`src/rtl/accum_adder.sv`:
```
// Multi-cycle adder/subtractor: adds CHUNK bits per cycle, LSB slice first, with valid/ready handshakes.
// Optional signed saturation is compiled in with `define ADDER_SAT_EN.
module accum_adder #(
    parameter int WIDTH = 16,
    parameter int CHUNK = 4
) (
    input  logic             clk,
    input  logic             rst_n,
    input  logic             in_valid,
    output logic             in_ready,
    input  logic [WIDTH-1:0] in1,
    input  logic [WIDTH-1:0] in2,
    input  logic             sub,
`ifdef ADDER_SAT_EN
    input  logic             sat_en,
`endif
    output logic             out_valid,
    input  logic             out_ready,
    output logic [WIDTH-1:0] sum,
    output logic             carry,
    output logic             overflow
);

    localparam int NCH   = WIDTH / CHUNK;
    localparam int IDX_W = (NCH > 1) ? $clog2(NCH) : 1;
    localparam logic [IDX_W-1:0] LAST_IDX = IDX_W'(NCH - 1);

    typedef enum logic [1:0] {IDLE, RUN, DONE} state_t;

    state_t           r_state;
    logic [WIDTH-1:0] r_a;
    logic [WIDTH-1:0] r_b;
    logic [WIDTH-1:0] r_sum;
    logic             r_carry;
    logic             r_ovf;
    logic [IDX_W-1:0] r_idx;
`ifdef ADDER_SAT_EN
    logic             r_sat;
    logic [WIDTH-1:0] w_sat_val;
`endif

    logic             w_accept;
    logic [CHUNK-1:0] w_a_sl;
    logic [CHUNK-1:0] w_b_sl;
    logic [CHUNK-1:0] w_s_sl;
    logic             w_cout;
    logic             w_ovf;

    assign w_accept = in_valid && (r_state == IDLE);
    assign w_a_sl   = r_a[r_idx*CHUNK +: CHUNK];
    assign w_b_sl   = r_b[r_idx*CHUNK +: CHUNK];
    assign {w_cout, w_s_sl} = {1'b0, w_a_sl} + {1'b0, w_b_sl} + (CHUNK+1)'(r_carry);
    // Carry into the top bit is recovered from the operand and result MSBs.
    assign w_ovf = w_cout ^ (w_a_sl[CHUNK-1] ^ w_b_sl[CHUNK-1] ^ w_s_sl[CHUNK-1]);
`ifdef ADDER_SAT_EN
    // A wrapped-negative MSB means positive overflow, so clamp to max positive, else max negative.
    assign w_sat_val = {~w_s_sl[CHUNK-1], {(WIDTH-1){w_s_sl[CHUNK-1]}}};
`endif

    // NOTE: operand registers carry no reset; they are only read after being loaded on accept.
    always_ff @(posedge clk) begin
        if (w_accept) begin
            r_a <= in1;
            r_b <= sub ? ~in2 : in2;
`ifdef ADDER_SAT_EN
            r_sat <= sat_en;
`endif
        end
    end

    always_ff @(posedge clk) begin
        if (!rst_n) begin
            r_state <= IDLE;
            r_sum   <= '0;
            r_carry <= 1'b0;
            r_ovf   <= 1'b0;
            r_idx   <= '0;
        end else begin
            case (r_state)
                IDLE: begin
                    if (in_valid) begin
                        r_carry <= sub;
                        r_idx   <= '0;
                        r_state <= RUN;
                    end
                end
                RUN: begin
                    r_sum[r_idx*CHUNK +: CHUNK] <= w_s_sl;
                    r_carry <= w_cout;
                    if (r_idx == LAST_IDX) begin
                        r_idx   <= '0;
                        r_ovf   <= w_ovf;
                        r_state <= DONE;
`ifdef ADDER_SAT_EN
                        if (r_sat && w_ovf) r_sum <= w_sat_val;
`endif
                    end else begin
                        r_idx <= r_idx + 1'b1;
                    end
                end
                DONE: begin
                    if (out_ready) r_state <= IDLE;
                end
                default: r_state <= IDLE;
            endcase
        end
    end

    assign in_ready  = (r_state == IDLE);
    assign out_valid = (r_state == DONE);
    assign sum       = r_sum;
    assign carry     = r_carry;
    assign overflow  = r_ovf;

endmodule

```
`config.mk`:
```
export PLATFORM = ihp-sg13g2
export DESIGN_NAME = accum_adder
export DESIGN_NICKNAME = d
export VERILOG_FILES = /design/src/rtl/accum_adder.sv
export SDC_FILE = /design/constraint.sdc
export NUM_CORES = 1
export LEC_CHECK = 0
export BUFFER_PORTS_ARGS = -buffer_cell sg13g2_buf_4
export CAP_MARGIN = 20
export CELL_PAD_IN_SITES_DETAIL_PLACEMENT = 0
export CELL_PAD_IN_SITES_GLOBAL_PLACEMENT = 1
export CORE_MARGIN = 35
export CORE_UTILIZATION = 49
export DETAILED_ROUTE_END_ITERATION = 6
export GPL_TIMING_DRIVEN = 0
export PLACE_DENSITY_LB_ADDON = 0.3
export SETUP_SLACK_MARGIN = 0.1
export SYNTH_ARGS = -nofsm -noshare
export SYNTH_HDL_FRONTEND = slang
export SYNTH_SLANG_ARGS = --single-unit
```
`constraint.sdc`:
```
create_clock -name clk -period 2.7 [get_ports clk]
set_input_delay 0.405 -clock clk [delete_from_list [all_inputs] [get_ports clk]]
set_output_delay 0.405 -clock clk [all_outputs]
set_load 0.02 [all_outputs]
```
==> results.txt, run 1 <==
----------------------------------------------------
[Outcome]
  Result of the run ... complete, no violations

[Yosys]
  Count of distinct cell types in the synthesized netlist ... 32
  Number of cells produced by synthesis ... 268
  Sequential-to-total area share from yosys stat ... 51.1%
  Cell area after synthesis ... 0.00517 mm²
  Count of warnings emitted by yosys ... 1
  Leading cell types by total area after synthesis ... sg13g2_dfrbpq_1 (51%), sg13g2_mux4_1 (5.9%), sg13g2_xnor2_1 (5.9%)
  Per-instance average area after synthesis ... 19.3 µm²
  Synth top cells by count ... sg13g2_dfrbpq_1 (54), sg13g2_nand2_1 (33), sg13g2_o21ai_1 (30), sg13g2_xnor2_1 (21), sg13g2_mux2_1 (16)
  Proportion of netlist area held by the largest area contributor ... 51.1%
  Primary FF master, synth ... sg13g2_dfrbpq_1
  Leading area contributor after synthesis ... sg13g2_dfrbpq_1
  Most common cell in the netlist ... sg13g2_dfrbpq_1
  Flops & latches, synth ... 54

[CTS]
  PostCTS Resize Cnt ... 0
  Inserted Clock Buffers ... 9
  Cell at the root of the clock tree ... sg13g2_buf_4
  TritonCTS clock tree ... built
  Number of clock sinks ... 54
  Setup Buffers After CTS ... 0
  Post-CTS Hold Buffers ... 0
  Insertion delay of the later-clocked pin in the worst-skew pair ... 0.24 ns
  Buffer depth of the longest clock path ... 2
  # H-tree levels ... 3
  Clk slew on worst S/H paths ... 0.05 ns

[Setup path]
  Critical path type ... reg2reg
  Cells along the critical path ... buf_16 -> buf_16 -> buf_1 -> mux4_1 -> nor2_1 -> a221oi_1 -> buf_4 -> buf_1 -> or4_1 -> nand4_1
  Data required, critical path ... 2.81 ns
  Max incr delay on CP ... 0.37 ns
  Worst Setup End Kind ... register
  Library cell contributing the largest single delay on the critical path ... sg13g2_mux4_1
  Register-to-Register Path Depth ... 10
  Arrival time of the worst setup path ... 1.96 ns
  Critical Path Start Type ... register
  Maximum net fanout on the critical path ... 8

[Cells and area]
  Post-layout net count ... 437
  Number of cells in the finished layout apart from fillers ... 400
  Number of diodes added for antenna fixing ... 0
  Fillers ... 532
  Share of layout cells above drive strength 1 ... 17.8%
  Area Growth Syn to Fin ... 27.3%

[Floorplan]
  Initial core utilization ... 51.5%
  # Taps ... 0
  Die width ... 173 µm
  DIE AREA ... 0.0298 mm²
  Chip height ... 173 µm
  Core Area ... 0.0100 mm²
  Number of top-level pins ... 57
  Number of core rows ... 26

[STA]
  Max-fanout violation count ... 0
  Final number of max-transition violations ... 0
  Fin crit period ... 1.85 ns
  Final setup violation count ... 0
  F_max ... 541 MHz
  Slew at the pin with the worst max-slew slack ... 0.293 ns
  Final worst clock skew ... 0.00598 ns
  Final Cycle Share ... 68.5%
  Setup TNS ... 0 ns
  RSZ-0062 raised after global routing ... no
  Number of hold violations in the final report ... 0
  Max-slew headroom at the worst pin ... 88.3%

[Power and ir drop]
  Power per cell area ... 280 mW/mm²
  Leakage ... 252 nW
  Peak ir drop on the vdd network ... 0.00371 V
  Pwr Total ... 1.85 mW

[Placed design]
  HPWL reported at the end of detailed placement ... 9.23 mm
  RD Place Congestion ... 0.497
  Port Buffers ... 54
  Instance count after placement with tap cells included ... 389

[Global route]
  Global-route wire length before repair ... 16.8 mm
  Global-route congestion overflow total ... 0
  Initial antenna violation count ... 0
  Via count of the first global-routing pass ... 2378
  Total track usage ... 5.17%
  Pin count of the biggest net entering global routing ... 9

[Routing]
  Initial DRT Pass Iterations ... 4
  Post-Route WL ... 11.1 mm
  Metal2 layer wirelength in the final routing ... 5.98 mm
  Number of violations reported at the end of detailed-routing iteration 0 ... 180
  Wirelength per Cell ... 27.8 µm
  Highest signal layer in the routed design ... Metal4
  Number of vias per cell after detailed routing ... 5.70
  Post-detailed-route count of antenna-violating nets ... 0
  Detailed-routed wire length on Metal3 ... 4.82 mm
  Number of vias in the routed layout ... 2278
  Metal4 wirelength from detailed routing ... 304 µm
  DRC viols ... 0

[Hold path]
  Cell depth of the worst hold path ... 2
  HP Class ... reg2reg

[Job]
  Count of max-cap constraint violations ... 0

----------------------------------------------------
==> path summary, 6_finish.rpt <==
path              startpoint      end  slack, ns
setup / recovery    r_idx[1]   sum[3]       0.85
hold / removal       r_b[10]  r_b[10]       0.29
setup reg to reg    r_idx[1]   sum[3]       0.85
hold reg to reg      r_b[10]  r_b[10]       0.29
==> through the flow <==
stage	hold WS (ns)	area [µm²]	util, %	worst slack (ns)
2_1_floorplan	0.262	5560	-	1.49
3_3_place_gp	0.273	6340	63.1	1.34
6_report	0.291	6580	65.5	0.851
5_1_grt	0.307	6580	65.5	0.759
3_5_place_dp	0.279	6440	64.1	0.879
4_1_cts	0.293	6580	65.5	0.865
==> layout by cell type, fill, tap and decap left out, drive strengths merged <==
master / Yosys / layout
nand2b: 3 / 3
nor2b: 4 / 4
o21ai: 30 / 30
tiehi: 1 / 54
mux4: 8 / 8
inv: 5 / 7
nand4: 10 / 10
and4: 1 / 1
nand2: 33 / 33
or4: 5 / 5
and2: 9 / 9
nor2: 6 / 6
nor4: 2 / 2
mux2: 17 / 17
dfrbpq: 54 / 54
and3: 3 / 3
a221oi: 1 / 1
buf: 20 / 97
xor2: 1 / 1
nor3: 6 / 6
a21oi: 7 / 7
xnor2: 21 / 21
a22oi: 5 / 5
a21o: 1 / 1
or2: 1 / 1
or3: 1 / 1
nand3: 13 / 13
==> sequential cells by signal, summed over array words and instances (netlist names) <==
signal and count:
sum 16, overflow 1, r_b 16, r_state 2, r_a 16, r_idx 2, carry 1
==> logic make-up (layout without fill, tap and decap cells) <==
kind of cell,Yosys count,after routing,share of synthesized area (%)
AO/OA/AOI/OAI,44,44,8.06
XOR/XNOR,22,22,6.17
buffers and inverters,25,104,5.54
flip-flops,54,54,51.1
multiplexers,25,25,11.9
other,1,54,0.140
AND/OR/NAND/NOR,97,97,17.0
==> layer usage <==
layer,GRT usage [%],up-vias
Metal5,0,-
Metal4,0.0756,0
Metal3,8.01,55
Metal2,13.2,1015
Metal1,-,1208
==> power breakdown <==
part	total, mW	internal (mW)	switching, mW
Clock	0.292	0.125	0.167
Sequential	1.22	1.18	0.0345
Combinational	0.334	0.157	0.177
Total	1.85	1.47	0.378
==> critical path, delay by kind of cell (launching register included) <==
kind / cells / cell delay, ns
compound gates: 1 / 0.07
buf+inv: 5 / 0.66
flops: 1 / 0.22
mux: 1 / 0.37
simple gates: 3 / 0.41
==> area by class of cell <==
cell class                 instances  area (µm²)  share of cell area, %
buffer                            20         259                   3.94
clock buffer                       9         131                   1.98
clock inverter                     2        10.9                  0.165
inverter                           5        27.2                  0.413
multi-input combinational        188        2230                   33.9
sequential                        54        2650                   40.2
tie                               54         392                   5.95
timing repair buffer              68         885                   13.4
No activity file was read; power rests on OpenSTA's default activity.
==> inputs of run 2 (changes only) <==
--- a/config.mk
+++ b/config.mk
@@ -10,7 +10,7 @@
 export CELL_PAD_IN_SITES_DETAIL_PLACEMENT = 0
 export CELL_PAD_IN_SITES_GLOBAL_PLACEMENT = 1
 export CORE_MARGIN = 35
-export CORE_UTILIZATION = 49
+export CORE_UTILIZATION = 45
 export DETAILED_ROUTE_END_ITERATION = 6
 export GPL_TIMING_DRIVEN = 0
 export PLACE_DENSITY_LB_ADDON = 0.3
==> constraint.sdc (replaced) <==
create_clock -name clk -period 1.8 [get_ports clk]
set_input_delay 0.27 -clock clk [delete_from_list [all_inputs] [get_ports clk]]
set_output_delay 0.27 -clock clk [all_outputs]
set_load 0.02 [all_outputs]
==> run 2 against run 1 <==
Largest cell class unchanged. Global-route usage decreased by 0.45 points. Critical path type unchanged. Combinational power increased by 52%. Non-clock buffer count increased by 4. Routed wire length decreased by 3.5%. First-iteration DRC count decreased by 39%. Count of clock-buffer cells in the layout unchanged. Critical endpoint unchanged. Maximum frequency increased by 18%.
==> results.txt, run 2 (same netlist as run 1, synthesis figures left out) <==
----------------------------------------------------
[STA]
  Final number of max-transition violations ... 0
  Max-slew headroom at the worst pin ... 87.3%
  Final Cycle Share ... 87.0%
  F_max ... 639 MHz
  Final setup violation count ... 0
  Fin crit period ... 1.57 ns
  Slew at the pin with the worst max-slew slack ... 0.319 ns
  Max-fanout violation count ... 0
  Final worst clock skew ... 0.00544 ns
  Number of hold violations in the final report ... 0
  Setup TNS ... 0 ns
  RSZ-0062 raised after global routing ... no

[Setup path]
  Max incr delay on CP ... 0.32 ns
  Register-to-Register Path Depth ... 9
  End of the critical path ... sum[3]
  Library cell contributing the largest single delay on the critical path ... sg13g2_mux4_1
  Arrival time of the worst setup path ... 1.68 ns
  Combined buffer and inverter count along the critical path ... 4
  Critical Path Source ... r_idx[0]
  Cells along the critical path ... buf_8 -> buf_2 -> mux4_1 -> nor2_1 -> a221oi_1 -> buf_4 -> buf_2 -> or4_1 -> nand4_1
  Capture instance of the worst register-to-register path ... sum[3]
  Reg2Reg Setup Slack ... 0.23 ns
  Number of cells on the critical path ... 9
  Worst Setup End Kind ... register
  Critical Path Start Type ... register
  Cell seen most often among critical-path stages ... sg13g2_buf_2
  Data required, critical path ... 1.91 ns
  Category of cells accounting for the largest share of critical-path delay ... buffers and inverters
  Worst reg2reg path startpoint ... r_idx[0]
  Maximum net fanout on the critical path ... 8
  Critical path type ... reg2reg

[Cells and area]
  Core occupancy in the finished layout ... 60.6%
  Top library cells by usage in the layout, fill and taps aside ... sg13g2_buf_4 (66), sg13g2_tiehi (54), sg13g2_dfrbpq_1 (53)
  Post-layout net count ... 441
  Area Growth Syn to Fin ... 28.0%
  Share of layout cells above drive strength 1 ... 18.6%
  Fillers ... 580
  Number of diodes added for antenna fixing ... 0
  Commonest non-fill, non-tap cell in the layout ... sg13g2_buf_4

[CTS]
  Inserted Clock Buffers ... 9
  Buffer depth of the longest clock path ... 2
  TritonCTS clock tree ... built
  Post-CTS Hold Buffers ... 0
  # H-tree levels ... 3
  Insertion delay of the later-clocked pin in the worst-skew pair ... 0.23 ns
  Clk slew on worst S/H paths ... 0.05 ns
  Cell at the root of the clock tree ... sg13g2_buf_4
  Number of clock sinks ... 54

[Hold path]
  HP Class ... in2reg

[Routing]
  Number of vias in the routed layout ... 2226
  DRC viols ... 0
  Wirelength per Cell ... 26.5 µm
  Initial DRT Pass Iterations ... 4
  Post-Route WL ... 10.7 mm
  Number of violations reported at the end of detailed-routing iteration 0 ... 110
  Number of vias per cell after detailed routing ... 5.51
  Post-detailed-route count of antenna-violating nets ... 0

[Floorplan]
  Initial core utilization ... 47.4%
  # Taps ... 0
  Number of top-level pins ... 57
  Chip height ... 177 µm
  DIE AREA ... 0.0314 mm²
  Number of core rows ... 27
  Die width ... 177 µm
  Core Area ... 0.0109 mm²

[Global route]
  Initial antenna violation count ... 0
  Total track usage ... 4.72%
  Global-route wire length before repair ... 16.4 mm
  Global-route congestion overflow total ... 0
  Via count of the first global-routing pass ... 2346
  Pin count of the biggest net entering global routing ... 9

[Placed design]
  RD Place Congestion ... 0.506
  HPWL reported at the end of detailed placement ... 8.86 mm
  Port Buffers ... 54

[Outcome]
  Result of the run ... complete, no violations

[Job]
  Count of max-cap constraint violations ... 0

[Power and ir drop]
  Leakage ... 308 nW
  Peak ir drop on the vdd network ... 0.00517 V
  Power per cell area ... 419 mW/mm²

----------------------------------------------------
## run 2: layout make-up
class / instances / area [µm²] / share of cell area (%)
inverters: 5 / 27.2 / 0.411
flip-flops and latches: 54 / 2650 / 40.0
multi-input cells: 188 / 2230 / 33.7
repair buffers: 72 / 920 / 13.9
tie cells: 54 / 392 / 5.92
clock inverters: 2 / 10.9 / 0.164
plain buffers: 20 / 259 / 3.92
clock buffers: 9 / 131 / 1.97
## run 2: worst min-delay path by stage
stage / startpoint / end / depth (start not counted)
global placement: r_b[2] / r_b[2] / 2
global route: in1[4] / r_a[4] / 2
floorplan: r_b[10] / r_b[10] / 2
CTS: in1[9] / r_a[9] / 2
detailed placement: r_b[3] / r_b[3] / 2
finish: in1[9] / r_a[9] / 2
## run 2: where the power goes
| group | internal, mW | switching (mW) | total [mW] |
|---|---|---|---|
| clock | 0.188 | 0.249 | 0.437 |
| sequential | 1.78 | 0.0502 | 1.83 |
| combinational | 0.244 | 0.264 | 0.508 |
## run 2: stage by stage
stage / setup WS [ns] / instances / power (mW) / hold slack [ns] / cell area, µm²
5_1_grt: 0.132 / 404 / 2.89 / 0.197 / 6620
3_3_place_gp: 0.423 / 375 / 2.32 / 0.272 / 6340
2_1_floorplan: 0.588 / 321 / 2.16 / 0.262 / 5560
6_report: 0.234 / 404 / 2.77 / 0.226 / 6620
4_1_cts: 0.119 / 402 / 2.79 / 0.213 / 6600
3_5_place_dp: 0.0413 / 389 / 2.35 / 0.277 / 6440
## run 2: metal layers
layer | vias up | track usage (%) | routed length [µm]
Metal5 | - | 0 | 0
Metal4 | 0 | 0 | 221
Metal3 | 45 | 7.98 | 5110
Metal2 | 964 | 11.2 | 5390
Metal1 | 1217 | - | -
## run 2: repair_timing
item | in CTS | in global routing
pin swaps | 0 | 1
endpoints found under the setup margin | 5 | 5
resized for setup | 2 | 2
setup buffers | 2 | 2
==> inputs of run 3 (changes only) <==
--- a/config.mk
+++ b/config.mk
@@ -13,7 +13,7 @@
 export CORE_UTILIZATION = 45
 export DETAILED_ROUTE_END_ITERATION = 6
 export GPL_TIMING_DRIVEN = 0
-export PLACE_DENSITY_LB_ADDON = 0.3
+export PLACE_DENSITY_LB_ADDON = 0.1
 export SETUP_SLACK_MARGIN = 0.1
 export SYNTH_ARGS = -nofsm -noshare
 export SYNTH_HDL_FRONTEND = slang
==> run 3 against run 2 <==
Maximum frequency is 2.3% lower. Power is 0.54% higher. First-iteration DRC count is 17% lower. Largest power group unchanged. Critical endpoint unchanged. Critical path type unchanged. Die area stayed put. Via count hardly changed. Hold slack hardly changed. Design area is 0.14% higher. Clock power hardly changed. Largest cell class unchanged. Core utilization is 0.083 points higher.
==> results.txt, run 3 (same netlist as run 1, synthesis figures left out) <==
----------------------------------------------------
[Floorplan]
  # Taps ... 0
  Initial core utilization ... 47.4%
  Die width ... 177 µm
  Number of top-level pins ... 57
  DIE AREA ... 0.0314 mm²
  Number of core rows ... 27
  Chip height ... 177 µm
  Core Area ... 0.0109 mm²

[Global route]
  Via count of the first global-routing pass ... 2365
  Total track usage ... 4.83%
  Global-route congestion overflow total ... 0
  Initial antenna violation count ... 0
  Global-route wire length before repair ... 16.7 mm
  Pin count of the biggest net entering global routing ... 9

[CTS]
  Inserted Clock Buffers ... 9
  Buffer depth of the longest clock path ... 2
  TritonCTS clock tree ... built
  Cell at the root of the clock tree ... sg13g2_buf_4
  Clk slew on worst S/H paths ... 0.05 ns
  # H-tree levels ... 3
  Insertion delay of the later-clocked pin in the worst-skew pair ... 0.23 ns
  Post-CTS Hold Buffers ... 0
  Number of clock sinks ... 54

[STA]
  Max-slew headroom at the worst pin ... 86.3%
  Final Cycle Share ... 89.0%
  Final number of max-transition violations ... 0
  Setup TNS ... 0 ns
  Final worst clock skew ... 0.00544 ns
  Max-fanout violation count ... 0
  Number of hold violations in the final report ... 0
  F_max ... 624 MHz
  RSZ-0062 raised after global routing ... no
  Slew at the pin with the worst max-slew slack ... 0.344 ns
  Final setup violation count ... 0
  Fin crit period ... 1.60 ns

[Job]
  Count of max-cap constraint violations ... 0

[Setup path]
  Category of cells accounting for the largest share of critical-path delay ... buffers and inverters
  Cells along the critical path ... buf_16 -> buf_16 -> buf_2 -> mux4_1 -> o21ai_1 -> a221oi_1 -> buf_4 -> buf_2 -> or4_1 -> nand4_1
  Combined buffer and inverter count along the critical path ... 5
  Max incr delay on CP ... 0.22 ns
  Worst reg2reg path startpoint ... r_idx[1]
  Arrival time of the worst setup path ... 1.71 ns
  Critical path type ... reg2reg
  Maximum net fanout on the critical path ... 8
  Data required, critical path ... 1.91 ns
  Worst Setup End Kind ... register
  Critical Path Start Type ... register
  Library cell contributing the largest single delay on the critical path ... sg13g2_dfrbpq_1
  Critical Path Source ... r_idx[1]

[Cells and area]
  Commonest non-fill, non-tap cell in the layout ... sg13g2_buf_4
  Share of layout cells above drive strength 1 ... 18.8%
  Area taken by flip-flops and latches ... 0.00265 mm²
  Area Growth Syn to Fin ... 28.2%
  Area of the multi-input gates ... 0.00223 mm²
  Fillers ... 584
  Post-layout net count ... 442
  Top library cells by usage in the layout, fill and taps aside ... sg13g2_buf_4 (66), sg13g2_tiehi (54), sg13g2_dfrbpq_1 (53)
  Number of cells in the finished layout apart from fillers ... 405
  Number of diodes added for antenna fixing ... 0

[Routing]
  Post-detailed-route count of antenna-violating nets ... 0
  Number of vias in the routed layout ... 2228
  Post-Route WL ... 11.0 mm
  DRC viols ... 0
  Number of vias per cell after detailed routing ... 5.50
  Number of violations reported at the end of detailed-routing iteration 0 ... 91
  Wirelength per Cell ... 27.2 µm
  Initial DRT Pass Iterations ... 4

[Placed design]
  HPWL reported at the end of detailed placement ... 9.08 mm
  Instance count after placement with tap cells included ... 389
  RD Place Congestion ... 0.510
  Port Buffers ... 54

[Hold path]
  Startpoint of the lowest-slack hold path ... in1[8]
  HP Class ... in2reg

[Power and ir drop]
  Power per cell area ... 420 mW/mm²
  Peak ir drop on the vdd network ... 0.00415 V
  Leakage ... 307 nW
  Pwr Total ... 2.79 mW

[Outcome]
  Result of the run ... complete, no violations

----------------------------------------------------
==> run 3: worst paths after layout <==
| check | to | slack, ns | cells past startpoint |
|---|---|---|---|
| worst max-delay path | sum[3] | 0.20 | 10 |
| worst min-delay path | r_a[8] | 0.23 | 2 |
| worst max register to register | sum[3] | 0.20 | 10 |
| worst min register to register | r_b[15] | 0.29 | 2 |
==> run 3: worst register-to-register path, stage delays in order, from the launching register on <==
cell and delay (ns):
sg13g2_dfrbpq_1 0.22, sg13g2_buf_16 0.10, sg13g2_buf_16 0.07, sg13g2_buf_2 0.14, sg13g2_mux4_1 0.22, sg13g2_o21ai_1 0.16
sg13g2_a221oi_1 0.11, sg13g2_buf_4 0.10, sg13g2_buf_2 0.11, sg13g2_or4_1 0.21, sg13g2_nand4_1 0.05
==> run 3: area by class of cell <==
cell class / count / area share, %
Tie cell: 54 / 5.91
Timing Repair Buffer: 73 / 14.0
Inverter: 5 / 0.411
Sequential cell: 54 / 39.9
Clock inverter: 2 / 0.164
Multi-Input combinational cell: 188 / 33.7
Buffer: 20 / 3.91
Clock buffer: 9 / 1.97
==> run 3: through the flow <==
stage               instance area, µm²  hold WS, ns  utilization, %  setup WS, ns
finish                            6630        0.227            60.7         0.197
global route                      6630        0.197            60.7         0.105
CTS                               6600        0.214            60.4         0.119
detailed placement                6440        0.280            59.0        0.0316
global placement                  6340        0.273            58.0         0.407
floorplan                         5560        0.262               -         0.588
==> run 3: metal layers <==
metal / part of all wire, % / wire length, µm / track usage, %
Metal2: 53 / 5800 / 11.6
Metal3: 47 / 5130 / 8.07
Metal4: 0.76 / 84 / 0
Metal5: 0 / 0 / 0
==> run 3: timing repair <==
action	in CTS	in global routing
resized for setup	2	3
endpoints found under the hold margin	0	0
setup buffers	2	3
setup endpoints to repair	7	7
pin swaps	0	1
==> run 3: power by group <==
group / switching (mW) / internal, mW
combinational: 0.275 / 0.247
sequential: 0.0510 / 1.78
clock: 0.250 / 0.188
total: 0.575 / 2.21
